**config.mk**
```make
export PLATFORM = asap7
export DESIGN_NAME = ctrl_pipe
export DESIGN_NICKNAME = d
export VERILOG_FILES = /design/src/rtl/ctrl_pkg.sv /design/src/rtl/ctrl_pipe_hazard_fwd_unit.sv /design/src/rtl/ctrl_pipe.sv
export SDC_FILE = /design/constraint.sdc
export NUM_CORES = 1
export LEC_CHECK = 0
export BUFFER_PORTS_ARGS = -buffer_cell BUFx2_ASAP7_75t_R
export CAP_MARGIN = 20
export CORE_MARGIN = 2
export CORE_UTILIZATION = 49
export CORNER = WC
export DETAILED_ROUTE_END_ITERATION = 10
export GPL_TIMING_DRIVEN = 0
export PLACE_DENSITY = 0.79
export SYNTH_ARGS = -nofsm -noshare
export SYNTH_HDL_FRONTEND = slang
export SYNTH_HIERARCHICAL = 1
export SYNTH_MINIMUM_KEEP_SIZE = 0
export SYNTH_SLANG_ARGS = --single-unit
```
**constraint.sdc**
```tcl
# times in ps, capacitances in fF
create_clock -name clk -period 601 [get_ports clk]
set_input_delay 120.2 -clock clk [delete_from_list [all_inputs] [get_ports clk]]
set_output_delay 120.2 -clock clk [all_outputs]
set_load 2 [all_outputs]
```
**src/rtl/ctrl_pkg.sv**
```systemverilog
// ============================================================================
// ctrl_pkg : shared control-bundle layout, bubble and forwarding encodings
// Revision : 1.0
// ============================================================================
`default_nettype none

package ctrl_pkg;

   localparam int REG_ADDR_W = 5;
   localparam int CTRL_W     = 10;

   // Bundle layout {jump[1:0], branch, mem_read, mem_to_reg, alu_op[1:0], mem_write, alu_src, reg_write}
   localparam int CTRL_REG_WRITE  = 0;
   localparam int CTRL_ALU_SRC    = 1;
   localparam int CTRL_MEM_WRITE  = 2;
   localparam int CTRL_ALU_OP_LO  = 3;
   localparam int CTRL_ALU_OP_HI  = 4;
   localparam int CTRL_MEM_TO_REG = 5;
   localparam int CTRL_MEM_READ   = 6;
   localparam int CTRL_BRANCH     = 7;
   localparam int CTRL_JUMP_LO    = 8;
   localparam int CTRL_JUMP_HI    = 9;

   typedef logic [CTRL_W-1:0]     ctrl_t;
   typedef logic [REG_ADDR_W-1:0] reg_addr_t;
   typedef logic [1:0]            fwd_t;

   typedef struct packed {
      ctrl_t     ctrl;
      reg_addr_t rd;
      reg_addr_t rs1;
      reg_addr_t rs2;
   } stage_t;

   localparam stage_t BUBBLE = '0;

   localparam fwd_t FWD_REG = 2'b00;
   localparam fwd_t FWD_MEM = 2'b10;
   localparam fwd_t FWD_WB  = 2'b01;

   // Youngest producer wins; x0 is hard-wired zero and never forwarded.
   function automatic fwd_t fwd_sel(input logic      mem_wr,
                                    input reg_addr_t mem_rd,
                                    input logic      wb_wr,
                                    input reg_addr_t wb_rd,
                                    input reg_addr_t src);
      if (mem_wr && (mem_rd != '0) && (mem_rd == src))
         return FWD_MEM;
      else if (wb_wr && (wb_rd != '0) && (wb_rd == src))
         return FWD_WB;
      else
         return FWD_REG;
   endfunction

endpackage

`default_nettype wire

```
**src/rtl/ctrl_pipe_hazard_fwd_unit.sv**
```systemverilog
// ============================================================================
// hazard_fwd_unit : combinational load-use stall, redirect flush, EX forwarding
// Revision        : 1.0
// ============================================================================
`default_nettype none

module hazard_fwd_unit
   import ctrl_pkg::*;
(
   input  logic      reset,
   input  logic      id_valid,
   input  reg_addr_t id_rs1,
   input  reg_addr_t id_rs2,
   input  logic      id_use_rs1,
   input  logic      id_use_rs2,
   input  logic      ex_redirect,
   input  logic      ex_mem_read,
   input  reg_addr_t ex_rd,
   input  reg_addr_t ex_rs1,
   input  reg_addr_t ex_rs2,
   input  logic      mem_reg_write,
   input  reg_addr_t mem_rd,
   input  logic      wb_reg_write,
   input  reg_addr_t wb_rd,
   output logic      stall,
   output logic      flush,
   output logic      pc_write,
   output logic      if_id_write,
   output logic      if_id_flush,
   output fwd_t      forward_a,
   output fwd_t      forward_b
);

   logic rs_hit;

   always_comb begin
      rs_hit = (id_use_rs1 && (id_rs1 == ex_rd)) || (id_use_rs2 && (id_rs2 == ex_rd));
      stall  = !reset && id_valid && ex_mem_read && (ex_rd != '0) && rs_hit;
      flush  = !reset && ex_redirect;

      // A redirect discards the stalled wrong-path ID instruction, so it overrides the stall.
      pc_write    = !reset && (flush || !stall);
      if_id_write = !reset && (flush || !stall);
      if_id_flush = flush;

      forward_a = FWD_REG;
      forward_b = FWD_REG;
      if (!reset) begin
         forward_a = fwd_sel(mem_reg_write, mem_rd, wb_reg_write, wb_rd, ex_rs1);
         forward_b = fwd_sel(mem_reg_write, mem_rd, wb_reg_write, wb_rd, ex_rs2);
      end
   end

endmodule

`default_nettype wire

```
**src/rtl/ctrl_pipe.sv**
```systemverilog
// ============================================================================
// ctrl_pipe : carries the decoded control bundle through EX/MEM/WB registers
// Revision  : 1.0
// ============================================================================
`default_nettype none

module ctrl_pipe
   import ctrl_pkg::*;
(
   input  logic                  clk,
   input  logic                  reset,
   input  logic [CTRL_W-1:0]     id_ctrl,
   input  logic                  id_valid,
   input  logic [REG_ADDR_W-1:0] id_rs1,
   input  logic [REG_ADDR_W-1:0] id_rs2,
   input  logic [REG_ADDR_W-1:0] id_rd,
   input  logic                  id_use_rs1,
   input  logic                  id_use_rs2,
   input  logic                  ex_redirect,
   output logic [CTRL_W-1:0]     ex_ctrl,
   output logic [CTRL_W-1:0]     mem_ctrl,
   output logic [CTRL_W-1:0]     wb_ctrl,
   output logic [REG_ADDR_W-1:0] ex_rd,
   output logic [REG_ADDR_W-1:0] mem_rd,
   output logic [REG_ADDR_W-1:0] wb_rd,
   output logic [REG_ADDR_W-1:0] ex_rs1,
   output logic [REG_ADDR_W-1:0] ex_rs2,
   output logic                  pc_write,
   output logic                  if_id_write,
   output logic                  if_id_flush,
   output logic [1:0]            forward_a,
   output logic [1:0]            forward_b
);

   stage_t ex_stage;
   stage_t mem_stage;
   stage_t wb_stage;
   stage_t id_stage;
   logic   stall;
   logic   flush;
   logic   ex_take;

   hazard_fwd_unit u_hazard_fwd (
      .reset         (reset),
      .id_valid      (id_valid),
      .id_rs1        (id_rs1),
      .id_rs2        (id_rs2),
      .id_use_rs1    (id_use_rs1),
      .id_use_rs2    (id_use_rs2),
      .ex_redirect   (ex_redirect),
      .ex_mem_read   (ex_stage.ctrl[CTRL_MEM_READ]),
      .ex_rd         (ex_stage.rd),
      .ex_rs1        (ex_stage.rs1),
      .ex_rs2        (ex_stage.rs2),
      .mem_reg_write (mem_stage.ctrl[CTRL_REG_WRITE]),
      .mem_rd        (mem_stage.rd),
      .wb_reg_write  (wb_stage.ctrl[CTRL_REG_WRITE]),
      .wb_rd         (wb_stage.rd),
      .stall         (stall),
      .flush         (flush),
      .pc_write      (pc_write),
      .if_id_write   (if_id_write),
      .if_id_flush   (if_id_flush),
      .forward_a     (forward_a),
      .forward_b     (forward_b)
   );

   assign id_stage = '{ctrl: id_ctrl, rd: id_rd, rs1: id_rs1, rs2: id_rs2};
   assign ex_take  = id_valid && !stall && !flush;

   // EX/MEM/WB never stall; only the EX input is replaced by a bubble.
   always_ff @(posedge clk) begin
      if (reset) begin
         ex_stage  <= BUBBLE;
         mem_stage <= BUBBLE;
         wb_stage  <= BUBBLE;
      end else begin
         ex_stage  <= ex_take ? id_stage : BUBBLE;
         mem_stage <= ex_stage;
         wb_stage  <= mem_stage;
      end
   end

   assign ex_ctrl  = ex_stage.ctrl;
   assign ex_rd    = ex_stage.rd;
   assign ex_rs1   = ex_stage.rs1;
   assign ex_rs2   = ex_stage.rs2;
   assign mem_ctrl = mem_stage.ctrl;
   assign mem_rd   = mem_stage.rd;
   assign wb_ctrl  = wb_stage.ctrl;
   assign wb_rd    = wb_stage.rd;

endmodule

`default_nettype wire

```
**asap7_excerpts/config.mk**
```make
# Some lines of asap7/config.mk
# The design's config.mk overrides what is set with ?=.
export DONT_USE_CELLS          = *x1p*_ASAP7* *xp*_ASAP7*
export DONT_USE_CELLS          += SDF* ICG*
export PLACE_DENSITY ?= 0.60
export MIN_ROUTING_LAYER       ?= M2
export MIN_CLK_ROUTING_LAYER   ?= M4
export MAX_ROUTING_LAYER       ?= M7
```
**asap7_excerpts/tech.lef**
```lef
# Some lines of asap7/lef/asap7_tech_1x_201209.lef
LAYER M1
  TYPE ROUTING ;
  DIRECTION VERTICAL ;
  PITCH 0.036 ;
  WIDTH 0.018 ;
END M1
LAYER M2
  TYPE ROUTING ;
  DIRECTION HORIZONTAL ;
  WIDTH 0.018 ;
  PITCH 0.045 0.036 ;
END M2
LAYER M3
  TYPE ROUTING ;
  DIRECTION VERTICAL ;
  PITCH 0.036 ;
  WIDTH 0.018 ;
END M3
LAYER M4
  TYPE ROUTING ;
  DIRECTION HORIZONTAL ;
  PITCH 0.048 ;
  WIDTH 0.024 ;
END M4
LAYER M5
  TYPE ROUTING ;
  DIRECTION VERTICAL ;
  PITCH 0.048 ;
  WIDTH 0.024 ;
END M5
LAYER M6
  TYPE ROUTING ;
  DIRECTION HORIZONTAL ;
  PITCH 0.064 ;
  WIDTH 0.032 ;
END M6
LAYER M7
  TYPE ROUTING ;
  DIRECTION VERTICAL ;
  PITCH 0.064 ;
  WIDTH 0.032 ;
  TYPE ROUTING ;
  DIRECTION VERTICAL ;
END M7
# Some lines of asap7/lef/asap7sc7p5t_28_R_1x_220121a.lef
SITE asap7sc7p5t
  CLASS CORE ;
  SIZE 0.054 BY 0.270 ;
END asap7sc7p5t
```
**asap7_excerpts/setRC.tcl**
```tcl
# Some lines of asap7/setRC.tcl
# Resistance in kohm and capacitance in fF, per um of wire. Final timing uses extracted values instead.
set_layer_rc -layer M2 -resistance 4.62311E-02 -capacitance 1.84542E-01
set_layer_rc -layer M3 -resistance 3.63251E-02 -capacitance 1.53955E-01
set_layer_rc -layer M4 -resistance 2.03083E-02 -capacitance 1.89434E-01
set_layer_rc -layer M5 -resistance 1.93005E-02 -capacitance 1.71593E-01
set_layer_rc -layer M6 -resistance 1.18619E-02 -capacitance 1.76146E-01
set_layer_rc -layer M7 -resistance 1.25311E-02 -capacitance 1.47030E-01
set_wire_rc -signal -resistance 3.23151E-02 -capacitance 1.73323E-01
set_wire_rc -clock -resistance 5.13971E-02 -capacitance 1.44549E-01
```
**asap7_excerpts/cells.lib**
```liberty
/* Parts of the Liberty data used for synthesis and timing (excerpt, values as in the source).
   Cells: for some kinds of gate, the type with the most instances after synthesis (run 1). It also
   covers part of the worst setup path after layout (run 1). Some of that path's arcs have their
   delay table, with only the index points near the path's slews and loads. Of an arc's conditions,
   only those that set its delay on the path are kept. Further tables are examples, with their first
   few index points only. Units and nominal conditions, the same in each file, are given once.
   Everything else is left out. */
/* asap7/lib/NLDM/asap7sc7p5t_AO_RVT_SS_nldm_211120.lib.gz */
library (asap7sc7p5t_AO_RVT_SS_nldm_211120) {
  delay_model : table_lookup;
  capacitive_load_unit (1,ff);
  leakage_power_unit : "1pW";
  time_unit : "1ps";
  voltage_unit : "1V";
  nom_temperature : 100;
  nom_voltage : 0.63;
  operating_conditions (PVT_0P63V_100C) {
    process : 1;
    temperature : 100;
    voltage : 0.63;
  }
  lu_table_template (delay_template_7x7_x1) {
    variable_1 : input_net_transition;
    variable_2 : total_output_net_capacitance;
  }
  cell (AO32x1_ASAP7_75t_R) {
    area : 0.11664;
    pin (Y) {
      direction : output;
      function : "(A1 * A2 * A3) + (B1 * B2)";
      timing () {
        related_pin : "A2";
        timing_sense : positive_unate;
        timing_type : combinational;
        when : "(A1 * A3 * B1 * !B2)";
        cell_fall (delay_template_7x7_x1) {
          index_1 ("5, 10, 20, 40");
          index_2 ("0.72, 1.44, 2.88");
          values ( \
            "41.8006, 47.0483, 55.658", \
            "43.2386, 48.4851, 57.1221", \
            "45.7238, 50.9727, 59.6455", \
            "50.6026, 55.8392, 64.5135" \
          );
        }
      }
    }
    pin (A1) {
      direction : input;
      capacitance : 0.466978;
    }
    pin (A2) {
      direction : input;
      capacitance : 0.382854;
    }
    pin (A3) {
      direction : input;
      capacitance : 0.431154;
    }
    pin (B1) {
      direction : input;
      capacitance : 0.415392;
    }
    pin (B2) {
      direction : input;
      capacitance : 0.373094;
    }
  }
}
/* asap7/lib/NLDM/asap7sc7p5t_INVBUF_RVT_SS_nldm_220122.lib.gz */
library (asap7sc7p5t_INVBUF_RVT_SS_nldm_211120) {
  lu_table_template (delay_template_7x7_x1) {
    variable_1 : input_net_transition;
    variable_2 : total_output_net_capacitance;
  }
  cell (BUFx2_ASAP7_75t_R) {
    area : 0.0729;
    pin (Y) {
      direction : output;
      function : "A";
      timing () {
        related_pin : "A";
        timing_sense : positive_unate;
        timing_type : combinational;
        cell_rise (delay_template_7x7_x1) {
          index_1 ("10, 20, 40, 80");
          index_2 ("1.44, 2.88");
          values ( \
            "26.3042, 31.6256", \
            "29.897, 35.1704", \
            "36.702, 41.9959", \
            "46.8935, 52.3365" \
          );
        }
      }
    }
    pin (A) {
      direction : input;
      capacitance : 0.5065;
    }
  }
  cell (INVx1_ASAP7_75t_R) {
    area : 0.04374;
    leakage_power () {
      value : 707.158;
    }
    pin (Y) {
      direction : output;
      function : "!A";
    }
    pin (A) {
      direction : input;
      capacitance : 0.578766;
    }
  }
}
/* asap7/lib/NLDM/asap7sc7p5t_SEQ_RVT_SS_nldm_220123.lib */
library (asap7sc7p5t_SEQ_RVT_SS_nldm_220123) {
  lu_table_template (delay_template_7x7) {
    variable_1 : input_net_transition;
    variable_2 : total_output_net_capacitance;
  }
  power_lut_template (passive_power_template_7x1) {
    variable_1 : input_transition_time;
  }
  cell (DFFHQNx1_ASAP7_75t_R) {
    area : 0.2916;
    leakage_power () {
      value : 3148.24;
    }
    pin (QN) {
      direction : output;
      function : "IQN";
      timing () {
        related_pin : "CLK";
        timing_sense : non_unate;
        timing_type : rising_edge;
        cell_fall (delay_template_7x7) {
          index_1 ("40, 80");
          index_2 ("0.72, 1.44");
          values ( \
            "81.2066, 89.5065", \
            "91.8459, 100.137" \
          );
        }
      }
    }
    pin (CLK) {
      direction : input;
      capacitance : 0.446638;
      internal_power () {
        when : "(!D * !QN)";
        fall_power (passive_power_template_7x1) {
          index_1 ("5, 10");
          values ( \
            "0.451302, 0.449199" \
          );
        }
      }
    }
    pin (D) {
      direction : input;
      capacitance : 0.524726;
    }
    ff (IQN,IQNN) {
      clocked_on : "CLK";
      next_state : "!D";
    }
  }
}
/* asap7/lib/NLDM/asap7sc7p5t_SIMPLE_RVT_SS_nldm_211120.lib.gz */
library (asap7sc7p5t_SIMPLE_RVT_SS_nldm_211120) {
  lu_table_template (delay_template_7x7_x1) {
    variable_1 : input_net_transition;
    variable_2 : total_output_net_capacitance;
  }
  cell (AND4x1_ASAP7_75t_R) {
    area : 0.10206;
    pin (Y) {
      direction : output;
      function : "(A * B * C * D)";
      timing () {
        related_pin : "C";
        timing_sense : positive_unate;
        timing_type : combinational;
        cell_fall (delay_template_7x7_x1) {
          index_1 ("10, 20, 40");
          index_2 ("0.72, 1.44, 2.88");
          values ( \
            "24.339, 28.4065, 35.7781", \
            "27.9816, 32.0634, 39.4508", \
            "34.5392, 38.6441, 46.0417" \
          );
        }
      }
    }
    pin (A) {
      direction : input;
      capacitance : 0.553061;
    }
    pin (B) {
      direction : input;
      capacitance : 0.510941;
    }
    pin (C) {
      direction : input;
      capacitance : 0.507309;
    }
    pin (D) {
      direction : input;
      capacitance : 0.526481;
    }
  }
  cell (NOR2x1_ASAP7_75t_R) {
    area : 0.08748;
    leakage_power () {
      value : 1352.53;
    }
    pin (Y) {
      direction : output;
      function : "(!A * !B)";
    }
    pin (A) {
      direction : input;
      capacitance : 0.940205;
    }
    pin (B) {
      direction : input;
      capacitance : 0.955654;
    }
  }
}
```
### Cells and area after synthesis (run 1), for the excerpt's cell types

Instances and area
* INVx1: number 58, area 2.537 um^2
* DFFHQNx1: number 55, area 16.038 um^2
* NOR2x1: number 32, area 2.799 um^2
* AND4x1: number 8, area 0.816 um^2
* BUFx2: number 7, area 0.510 um^2
* AO32x1: number 1, area 0.117 um^2
* other types (15): number 72, area 9.550 um^2
* all cells: number 233, area 32.368 um^2

### Worst setup path after layout (run 1), arc by arc

Extracted parasitics: loads include the wires, and delays are computed at the effective capacitance, not at the whole load.

* path type: flip-flop to output port
* clock arrival at the launching flip-flop: 88.4 ps

Arcs
* DFFHQNx1: timing arc CLK to QN, transitions rise to fall, wire delay to the input 0.0 ps, slew at the input 77.7 ps, load 1.30 fF, cell delay 97.9 ps
* INVx1: timing arc A to Y, transitions fall to rise, wire delay to the input 0.1 ps, slew at the input 38.0 ps, load 3.58 fF, cell delay 40.4 ps
* XNOR2x2: timing arc A to Y, transitions rise to fall, wire delay to the input 0.5 ps, slew at the input 59.7 ps, load 0.55 fF, cell delay 63.0 ps
* AND4x1: timing arc C to Y, transitions fall to fall, wire delay to the input 0.0 ps, slew at the input 14.5 ps, load 0.68 fF, cell delay 25.7 ps
* AO32x1: timing arc A2 to Y, transitions fall to fall, wire delay to the input 0.1 ps, slew at the input 12.4 ps, load 2.33 fF, cell delay 54.3 ps
* AOI21x1: timing arc A1 to Y, transitions fall to rise, wire delay to the input 0.3 ps, slew at the input 35.0 ps, load 1.49 fF, cell delay 26.4 ps
* BUFx2: timing arc A to Y, transitions rise to rise, wire delay to the input 0.2 ps, slew at the input 40.0 ps, load 0.60 fF, cell delay 33.6 ps
* BUFx2: timing arc A to Y, transitions rise to rise, wire delay to the input 0.0 ps, slew at the input 11.7 ps, load 2.42 fF, cell delay 30.4 ps

* arrival time: 461.7 ps
* required time: 480.8 ps
* setup slack: 19.1 ps

==> impl_metrics.toml, run 1 <==
[synth]
synthDominantCellAreaShare_pct = 49.5
syn_avg_cell_area_um2 = 0.139
synth_warnings = 33
syn_area_um2 = 32.4
ys_seq_elements = 55
yosys.cell_types.count = 21
yosys-top-cells-area = "DFFHQNx1, XNOR2x2, NOR2x1"
syn_inst = 233
ys_seq_area_share_pct = 49.5
syn-num-nets = 264
yosysTopAreaCell = "DFFHQNx1"

[timing]
period_share_pct = 96.8
hold_viol = 0
fin_ws_ps = 19.1
skew_ps = 11.7
setup_viol = 0
fin_crit_ps = 582
timing.fmax_ghz = 1.72
finalMaxSlewViolations = 0
slew_headroom_pct = 71.6
worst_pin_slew_ps = 90.9

[place]
dp_slack_ps = 96.6
port_buffers = 92
post-place-cells = 383
dp.final_hpwl_um = 620
gp_congestion = 0.549

[critical_path]
path_class = "register to primary output"
critical_path_arrival_ps = 462
slowest_delay_ps = 98
startpoint_type = "register"
cp_slowest_cell = "DFFHQNx1"
cpMostUsedCell = "BUFx2"
cp-end-kind = "primary output"
critPathRequiredTime_ps = 481
crit_chain = "INVx1 > XNOR2x2 > AND4x1 > AO32x1 > AOI21x1 > BUFx2 > BUFx2"
cp_max_fo = 4

[floorplan]
die_x_um = 12.1
ios = 93
start_util_pct = 51.4
die_height_um = 12.1
num_rows = 29
die_area_um2 = 147
coreArea_um2 = 63.0

[clock_network]
ctsHtreeMaxLevel = 2
cts_tree = "done"
hold_buffers = 0
clock-sinks = 55
clk_latency_ps = 89
clk_pin_slew_ps = 79
clockBufferDepth = 2
cts.root.buffer_cell = "BUFx2"
cts_buffers = 5

[route]
num_vias = 2170
m3RoutedLength_um = 318
drc = 0
dr_wl_m4_um = 90
drt-initial-drc-count = 64
m2Wirelength_um = 240
first_pass_iters = 3
avgRoutedWirePerCell_um = 1.80
ant_nets = 0
wirelength_um = 711
routed_via_density = 5.48

[cells_and_area]
area_delta_synth_final_pct = 31.3
final_util_pct = 67.5
layout.nets = 368
drive_gt1_share_pct = 51.2
n_antenna_cell = 0
instances_no_fill = 396

[pwr]
powerDensity_nw_per_um2 = 3900
power.static_leakage_nw = 552
power_mw = 0.166
ir_worst_vdd_mv = 1.28

[job]
maxCapViolations = 0

[min_path]
hp-class = "primary input to register"

[grt]
top_usage_layer = "M3"
use_m2_pct = 10.1
grt_pass1_wl_um = 1080
grt_usage_pct = 5.76
m3_usage_pct = 11.3
grt.overflow.total = 0
grt_pass1_vias = 2179
grtUsagem4_pct = 3.68
grt_max_degree = 19

[outcome]
outcome = "finished clean"
-- registers in the layout, indices dropped and copies added, names as in the netlist --
| signal | cells |
|---|---|
| ex_rs2 | 5 |
| wb_ctrl | 10 |
| ex_rs1 | 5 |
| mem_ctrl | 10 |
| ex_ctrl | 10 |
| ex_rd | 5 |
| wb_rd | 5 |
| mem_rd | 5 |
-- cells in the final DEF, fill, tap and decap left out --
master | netlist | final
OR4x1 | 2 | 2
BUFx3 | 4 | 4
AOI21x1 | 1 | 1
INVx1 | 58 | 56
OR5x2 | 1 | 1
NOR2x1 | 32 | 32
AND4x1 | 8 | 8
AND4x2 | 20 | 20
INVx2 | 0 | 2
DFFHQNx1 | 55 | 55
CKINVDCx6p67 | 0 | 1
BUFx24 | 0 | 1
AND5x2 | 1 | 1
NOR2x2 | 1 | 1
XNOR2x2 | 20 | 20
AND3x1 | 3 | 3
OR3x1 | 2 | 2
BUFx10 | 0 | 1
AND5x1 | 2 | 2
NAND2x1 | 1 | 1
BUFx2 | 7 | 109
AND2x2 | 2 | 2
XOR2x2 | 10 | 10
AO32x1 | 1 | 1
OR5x1 | 2 | 2
-- through the flow --
step	cell area [um^2]	hold slack, ps	TNS (ps)
after CTS	42.1	39.4	0
final	42.5	41.0	0
after detailed placement	40.8	79.8	0
after global placement	40.8	79.1	0
after floorplan	32.4	78.3	0
after global routing	42.5	31.0	-1.27
-- layer usage --
metal | share of wire [%] | vias to the layer above
M6 | 0 | 0
M5 | 8.6 | 0
M7 | 0 | -
M2 | 34 | 1057
M3 | 45 | 137
M4 | 13 | 52
M1 | - | 924
-- cells by family (layout without fill, tap and decap cells) --
| kind of cell | Yosys count | after routing | synth area share, % |
|---|---|---|---|
| buffers and inverters | 69 | 174 | 10.5 |
| xor gates and xnor gates | 30 | 30 | 14.9 |
| AOI/OAI and AO/OA | 2 | 2 | 0.721 |
| and+or+nand+nor | 77 | 77 | 24.4 |
| DFF | 55 | 55 | 49.5 |
-- area by class of cell --
cell class	instances	area [um^2]
fillers	365	20.5
flip-flops and latches	55	16.0
multi-input cells	109	12.9
repair buffers	97	7.07
inverters	58	2.57
well taps	58	1.69
clock buffers	7	1.01
plain buffers	11	0.860
clock inverters	1	0.350
-- Yosys cell counts --
cell type  number
AND4x2         20
INVx1          58
AND2x2          2
AND4x1          8
AND3x1          3
AND5x1          2
OR4x1           2
NAND2x1         1
OR5x1           2
AND5x2          1
AO32x1          1
XOR2x2         10
DFFHQNx1       55
XNOR2x2        20
OR3x1           2
NOR2x2          1
BUFx3           4
NOR2x1         32
OR5x2           1
BUFx2           7
AOI21x1         1
-- critical path: cells and delay by family, from the launching register on --
kind / cells / cell delay [ps]
buffers and inverters: 3 / 104
xor gates and xnor gates: 1 / 63
AOI/OAI and AO/OA: 2 / 81
and+or+nand+nor: 1 / 26
DFF: 1 / 98
-- path summary, 6_finish.rpt --
check	from	endpoint	slack (ps)	cells past startpoint
hold / removal	id_ctrl[3]	ex_ctrl[3]$_SDFF_PP0_	41	2
hold reg to reg	mem_rd[3]$_SDFF_PP0_	wb_rd[3]$_SDFF_PP0_	65	1
setup / recovery	ex_rd[2]$_SDFF_PP0_	pc_write	19	7
setup reg to reg	ex_rd[2]$_SDFF_PP0_	ex_rs2[3]$_SDFF_PP0_	98	8
-- where the power goes --
group	internal (mW)	switching, mW
Clock	0.0268	0.0274
Sequential	0.0875	0.00116
Combinational	0.0120	0.0103
-- what timing repair did --
item                       in CTS  in global routing
setup buffers                   0                  5
setup endpoints to repair       0                  1
resized for setup               0                  2
Note: power is estimated with default switching activity, not from simulation.
==> run 2: changes to the inputs <==
--- a/config.mk
+++ b/config.mk
@@ -7,12 +7,11 @@
 export LEC_CHECK = 0
 export BUFFER_PORTS_ARGS = -buffer_cell BUFx2_ASAP7_75t_R
 export CAP_MARGIN = 20
-export CORE_MARGIN = 2
-export CORE_UTILIZATION = 49
+export CORE_UTILIZATION = 50
 export CORNER = WC
 export DETAILED_ROUTE_END_ITERATION = 10
 export GPL_TIMING_DRIVEN = 0
-export PLACE_DENSITY = 0.79
+export PLACE_DENSITY = 0.81
 export SYNTH_ARGS = -nofsm -noshare
 export SYNTH_HDL_FRONTEND = slang
 export SYNTH_HIERARCHICAL = 1
==> impl_metrics.toml, run 2 (synthesis results as in run 1) <==
[route]
ant_nets = 0
wirelength_um = 612
first_pass_iters = 3
num_vias = 2201
drc = 0
drt-initial-drc-count = 30
routed_via_density = 5.57
avgRoutedWirePerCell_um = 1.55

[floorplan]
coreArea_um2 = 62.6
die_height_um = 10.0
die_area_um2 = 101
start_util_pct = 51.7
die_x_um = 10.0
ios = 93
num_rows = 29

[outcome]
outcome = "finished clean"

[place]
dp.final_hpwl_um = 523
gp_congestion = 0.544
post-place-cells = 383
port_buffers = 92

[pwr]
power.static_leakage_nw = 546
power_mw = 0.161
powerDensity_nw_per_um2 = 3830
ir_worst_vdd_mv = 1.34

[timing]
rsz0062_at_grt = "no"
fin_tns_setup_ps = 0
slew_headroom_pct = 71.1
hold_viol = 0
setup_viol = 0
finalMaxSlewViolations = 0
timing.fmax_ghz = 1.71
period_share_pct = 97.4
skew_ps = 13.1
fin_crit_ps = 585
worst_pin_slew_ps = 92.4

[critical_path]
critPathBufInv = 3
cp_max_fo = 4
regToRegSetupSlack_ps = 95
reg2reg_to = "ex_rs1[2]$_SDFF_PP0_"
cp_num_cells = 7
slowest_delay_ps = 105
crit_chain = "INVx1 > XNOR2x2 > AND4x1 > AO32x1 > AOI21x1 > BUFx2 > BUFx2"
cpMostUsedCell = "BUFx2"
cp_slowest_cell = "DFFHQNx1"
crit_family = "flip-flops"
r2r-start = "ex_rd[2]$_SDFF_PP0_"
critical_path_arrival_ps = 465
critPathRequiredTime_ps = 481
cp-end-kind = "primary output"
reg2regPathDepth = 8
startpoint_type = "register"
path_class = "register to primary output"

[cells_and_area]
area_delta_synth_final_pct = 30.0
n_antenna_cell = 0
drive_gt1_share_pct = 50.4
final_cell_mix = "BUFx2, INVx1, DFFHQNx1"
instances_no_fill = 395
final_util_pct = 67.2
layout_commonest_cell = "BUFx2"
layout.nets = 367

[min_path]
hp-class = "primary input to register"
min-delay-start = "id_rd[0]"
min_path_cells = 2
hold_end = "ex_rd[0]$_SDFF_PP0_"

[clock_network]
post_cts_resize_count = 0
clockBufferDepth = 2
cts_buffers = 5
cts.root.buffer_cell = "BUFx2"
ctsHtreeMaxLevel = 2
cts_tree = "done"
clk_latency_ps = 92
clock-sinks = 55
clk_pin_slew_ps = 83

[grt]
grt_pass1_wl_um = 936
grt_max_degree = 19
grt_usage_pct = 7.43
grt_pass1_vias = 2103
grt.overflow.total = 0

[job]
maxCapViolations = 0
==> run 2: worst max-delay path by stage <==
stage | end | start | slack, ps
after global placement | ex_rs1[2]$_SDFF_PP0_ | id_rs2[3] | 98
after global routing | pc_write | ex_rd[3]$_SDFF_PP0_ | 2
after CTS | pc_write | ex_rd[4]$_SDFF_PP0_ | 10
after detailed placement | ex_rs1[2]$_SDFF_PP0_ | id_rs2[3] | 98
after floorplan | ex_ctrl[0]$_SDFF_PP0_ | ex_rd[3]$_SDFF_PP0_ | 126
final | pc_write | ex_rd[2]$_SDFF_PP0_ | 16
==> run 2: metal layers <==
layer	global-route usage (%)	wire, um
M2	13.9	217
M5	2.81	35
M4	5.35	88
M7	0	0
M6	0	0
M3	14.5	270
==> run 2: worst reg2reg max path, stage delays in order, from the launching register on <==
cell	delay, ps
DFFHQNx1	105
INVx1	40
XNOR2x2	62
AND4x1	24
AO32x1	53
AND5x2	49
INVx1	37
BUFx3	54
AND4x2	57
==> run 2: cell type report <==
cell class / instances / area, um^2
timing repair buffer: 96 / 7.00
buffer: 11 / 0.860
tap: 58 / 1.69
clock buffer: 6 / 0.802
clock inverter: 2 / 0.204
inverter: 58 / 2.54
fill: 327 / 20.5
sequential: 55 / 16.0
multi-input combinational: 109 / 12.9
==> run 2: timing repair <==
action | 4_1_cts | 5_1_grt
hold endpoints to repair | 0 | 0
endpoints found under the setup margin | 0 | 1
setup buffers | 0 | 4
hold buffers | 0 | 0
==> run 2: stage by stage <==
stage                     worst slack, ps  cell area, um^2  hold slack, ps
after floorplan                       126             32.4            78.3
after global placement               98.3             40.8            79.3
after detailed placement             97.7             40.8            79.6
after CTS                            10.4             41.8            40.2
after global routing                 1.62             42.1            34.4
final                                15.5             42.1            40.4
==> run 2: report_power, final <==
| part | switching, mW | internal (mW) |
|---|---|---|
| Combinational | 0.0102 | 0.0120 |
| Sequential | 0.00114 | 0.0875 |
| Clock | 0.0278 | 0.0219 |
| Total | 0.0391 | 0.121 |
==> run 3: changes to the inputs <==
--- a/config.mk
+++ b/config.mk
@@ -5,13 +5,14 @@
 export SDC_FILE = /design/constraint.sdc
 export NUM_CORES = 1
 export LEC_CHECK = 0
+export ABC_AREA = 1
 export BUFFER_PORTS_ARGS = -buffer_cell BUFx2_ASAP7_75t_R
 export CAP_MARGIN = 20
-export CORE_UTILIZATION = 50
+export CORE_MARGIN = 1
+export CORE_UTILIZATION = 34
 export CORNER = WC
 export DETAILED_ROUTE_END_ITERATION = 10
 export GPL_TIMING_DRIVEN = 0
-export PLACE_DENSITY = 0.81
 export SYNTH_ARGS = -nofsm -noshare
 export SYNTH_HDL_FRONTEND = slang
 export SYNTH_HIERARCHICAL = 1
==> impl_metrics.toml, run 3 <==
[outcome]
outcome = "finished clean"

[pwr]
power.static_leakage_nw = 562
powerDensity_nw_per_um2 = 3450
power_mw = 0.160
ir_worst_vdd_mv = 1.25

[synth]
yosys.cell_types.count = 24
synthArstFlopShare_pct = 0
syn_avg_cell_area_um2 = 0.132
synth_warnings = 33
ys_seq_elements = 55
syn-num-nets = 309
syn_area_um2 = 36.6
synth_common_cells = "INVx1, DFFHQNx1, NOR2x1"
synth_ff_type = "DFFHQNx1"
synth.most_common_cell = "INVx1"
syn_inst = 278
ys_seq_area_share_pct = 43.8
yosysTopAreaCell = "DFFHQNx1"
yosys-top-cells-area = "DFFHQNx1, NOR3x1, INVx1"
synthDominantCellAreaShare_pct = 43.8

[cells_and_area]
seq_area_um2 = 16.0
multi_input_area_um2 = 15.7
final_cell_mix = "BUFx2, INVx1, DFFHQNx1"
drive_gt1_share_pct = 36.8
layout_commonest_cell = "BUFx2"
nFillCells = 568
area_delta_synth_final_pct = 26.8
n_antenna_cell = 0
fin_area_um2 = 46.5
layout.nets = 408

[floorplan]
start_util_pct = 34.6
ios = 93
die_x_um = 12.4
num_rows = 38
die_area_um2 = 153
die_height_um = 12.4
coreArea_um2 = 106

[timing]
worst_pin_slew_ps = 92.7
setup_viol = 0
finalMaxSlewViolations = 0
period_share_pct = 94.5
fin_crit_ps = 568
rsz0062_at_grt = "no"
fin_tns_setup_ps = 0
slew_headroom_pct = 71.0
timing.fmax_ghz = 1.76
hold_viol = 0
skew_ps = 10.3

[clock_network]
clk_latency_ps = 88
ctsHtreeMaxLevel = 2
clk_pin_slew_ps = 77
cts_buffers = 5
clockBufferDepth = 2
cts_tree = "done"
cts.root.buffer_cell = "BUFx2"
cts_setup_buffers = 0
clock-sinks = 55
post_cts_resize_count = 0
hold_buffers = 0

[route]
avgRoutedWirePerCell_um = 1.41
wirelength_um = 639
drt-initial-drc-count = 29
routed_via_density = 4.79
num_vias = 2175
ant_nets = 0
first_pass_iters = 2
drc = 0

[place]
gp_congestion = 0.497
port_buffers = 92
placed_area_um2 = 45.6
dp.final_hpwl_um = 573

[critical_path]
critPathRequiredTime_ps = 481
critPathBufInv = 3
path_class = "register to primary output"
cp-end-kind = "primary output"
critical_path_arrival_ps = 447
startpoint_type = "register"
crit_family = "buffers and inverters"
cp_slowest_cell = "DFFHQNx1"
cp_max_fo = 4
crit_chain = "INVx1 > XOR2x1 > NOR2x1 > NAND3x1 > AOI21x1 > AOI21x1 > BUFx2 > BUFx2"
slowest_delay_ps = 103

[grt]
grt_max_degree = 18
grt_pass1_wl_um = 1000
grt.overflow.total = 0
grt_usage_pct = 5.22
grt_pass1_vias = 2191

[job]
maxCapViolations = 0

[min_path]
hp-class = "primary input to register"
[run 3: cell count changes after synthesis, sizes merged, moves of 3 or more]
cell / delta
AND4: -24
AND3: +3
XOR2: +4
XNOR2: -6
NOR3: +25
NOR2: +8
AND5: -3
OR2: +4
INV: +31
NAND3: +4
OR5: -3
[run 3: cell type report]
class	instances	share of cell area, %
clock inverter	1	0.251
multi-input combinational	125	33.9
tap	76	4.77
inverter	89	8.51
sequential	55	34.5
timing repair buffer	92	14.4
buffer	9	1.98
clock buffer	7	1.66
[run 3: logic make-up (layout without fill, tap and decap cells)]
| logic type | after synthesis | after routing | share of synthesized area (%) |
|---|---|---|---|
| buffers and inverters | 98 | 198 | 13.3 |
| and+or+nand+nor | 90 | 90 | 28.1 |
| DFF | 55 | 55 | 43.8 |
| xor gates and xnor gates | 28 | 28 | 12.7 |
| AOI/OAI and AO/OA | 7 | 7 | 2.15 |
[run 3: layer usage]
layer | track usage, % | vias to the layer above | routed length (um)
M5 | 2.78 | 0 | 59
M3 | 10.2 | 114 | 280
M4 | 2.53 | 52 | 58
M2 | 10.3 | 1037 | 241
M7 | 0 | - | 0
M6 | 0 | 0 | 0
M1 | - | 972 | -
[run 3: stage by stage]
stage / hold slack [ps] / util, % / instances / setup slack (ps)
after floorplan: 78.3 / - / 278 / 159
after global placement: 79.2 / 43.1 / 446 / 114
after detailed placement: 79.4 / 43.1 / 446 / 114
after CTS: 49.6 / 43.9 / 454 / 28.1
after global routing: 44.2 / 43.9 / 454 / 9.77
final: 52.2 / 43.9 / 454 / 33.3
[run 3: path summary, 6_finish.rpt]
check / startpoint / endpoint / slack, ps / cells after the start
max: ex_rd[4]$_SDFF_PP0_ / pc_write / 33 / 8
min: id_ctrl[8] / ex_ctrl[8]$_SDFF_PP0_ / 52 / 3
max reg2reg: ex_rd[4]$_SDFF_PP0_ / ex_rs1[3]$_SDFF_PP0_ / 168 / 9
min reg2reg: mem_rd[2]$_SDFF_PP0_ / wb_rd[2]$_SDFF_PP0_ / 71 / 1
[run 3: worst register-to-register path, stage delays in order, from the launching register on]
cell	delay, ps
DFFHQNx1	103
INVx1	47
XOR2x1	45
NOR2x1	25
NAND3x1	27
AOI21x1	27
INVx1	27
NAND2x2	37
BUFx6f	50
NOR3x1	21
[run 3: power breakdown]
group	total (mW)	switching, mW	internal, mW
Combinational	0.0263	0.0141	0.0118
Clock	0.0451	0.0262	0.0188
Sequential	0.0888	0.00116	0.0875
Total	0.160	0.0415	0.118
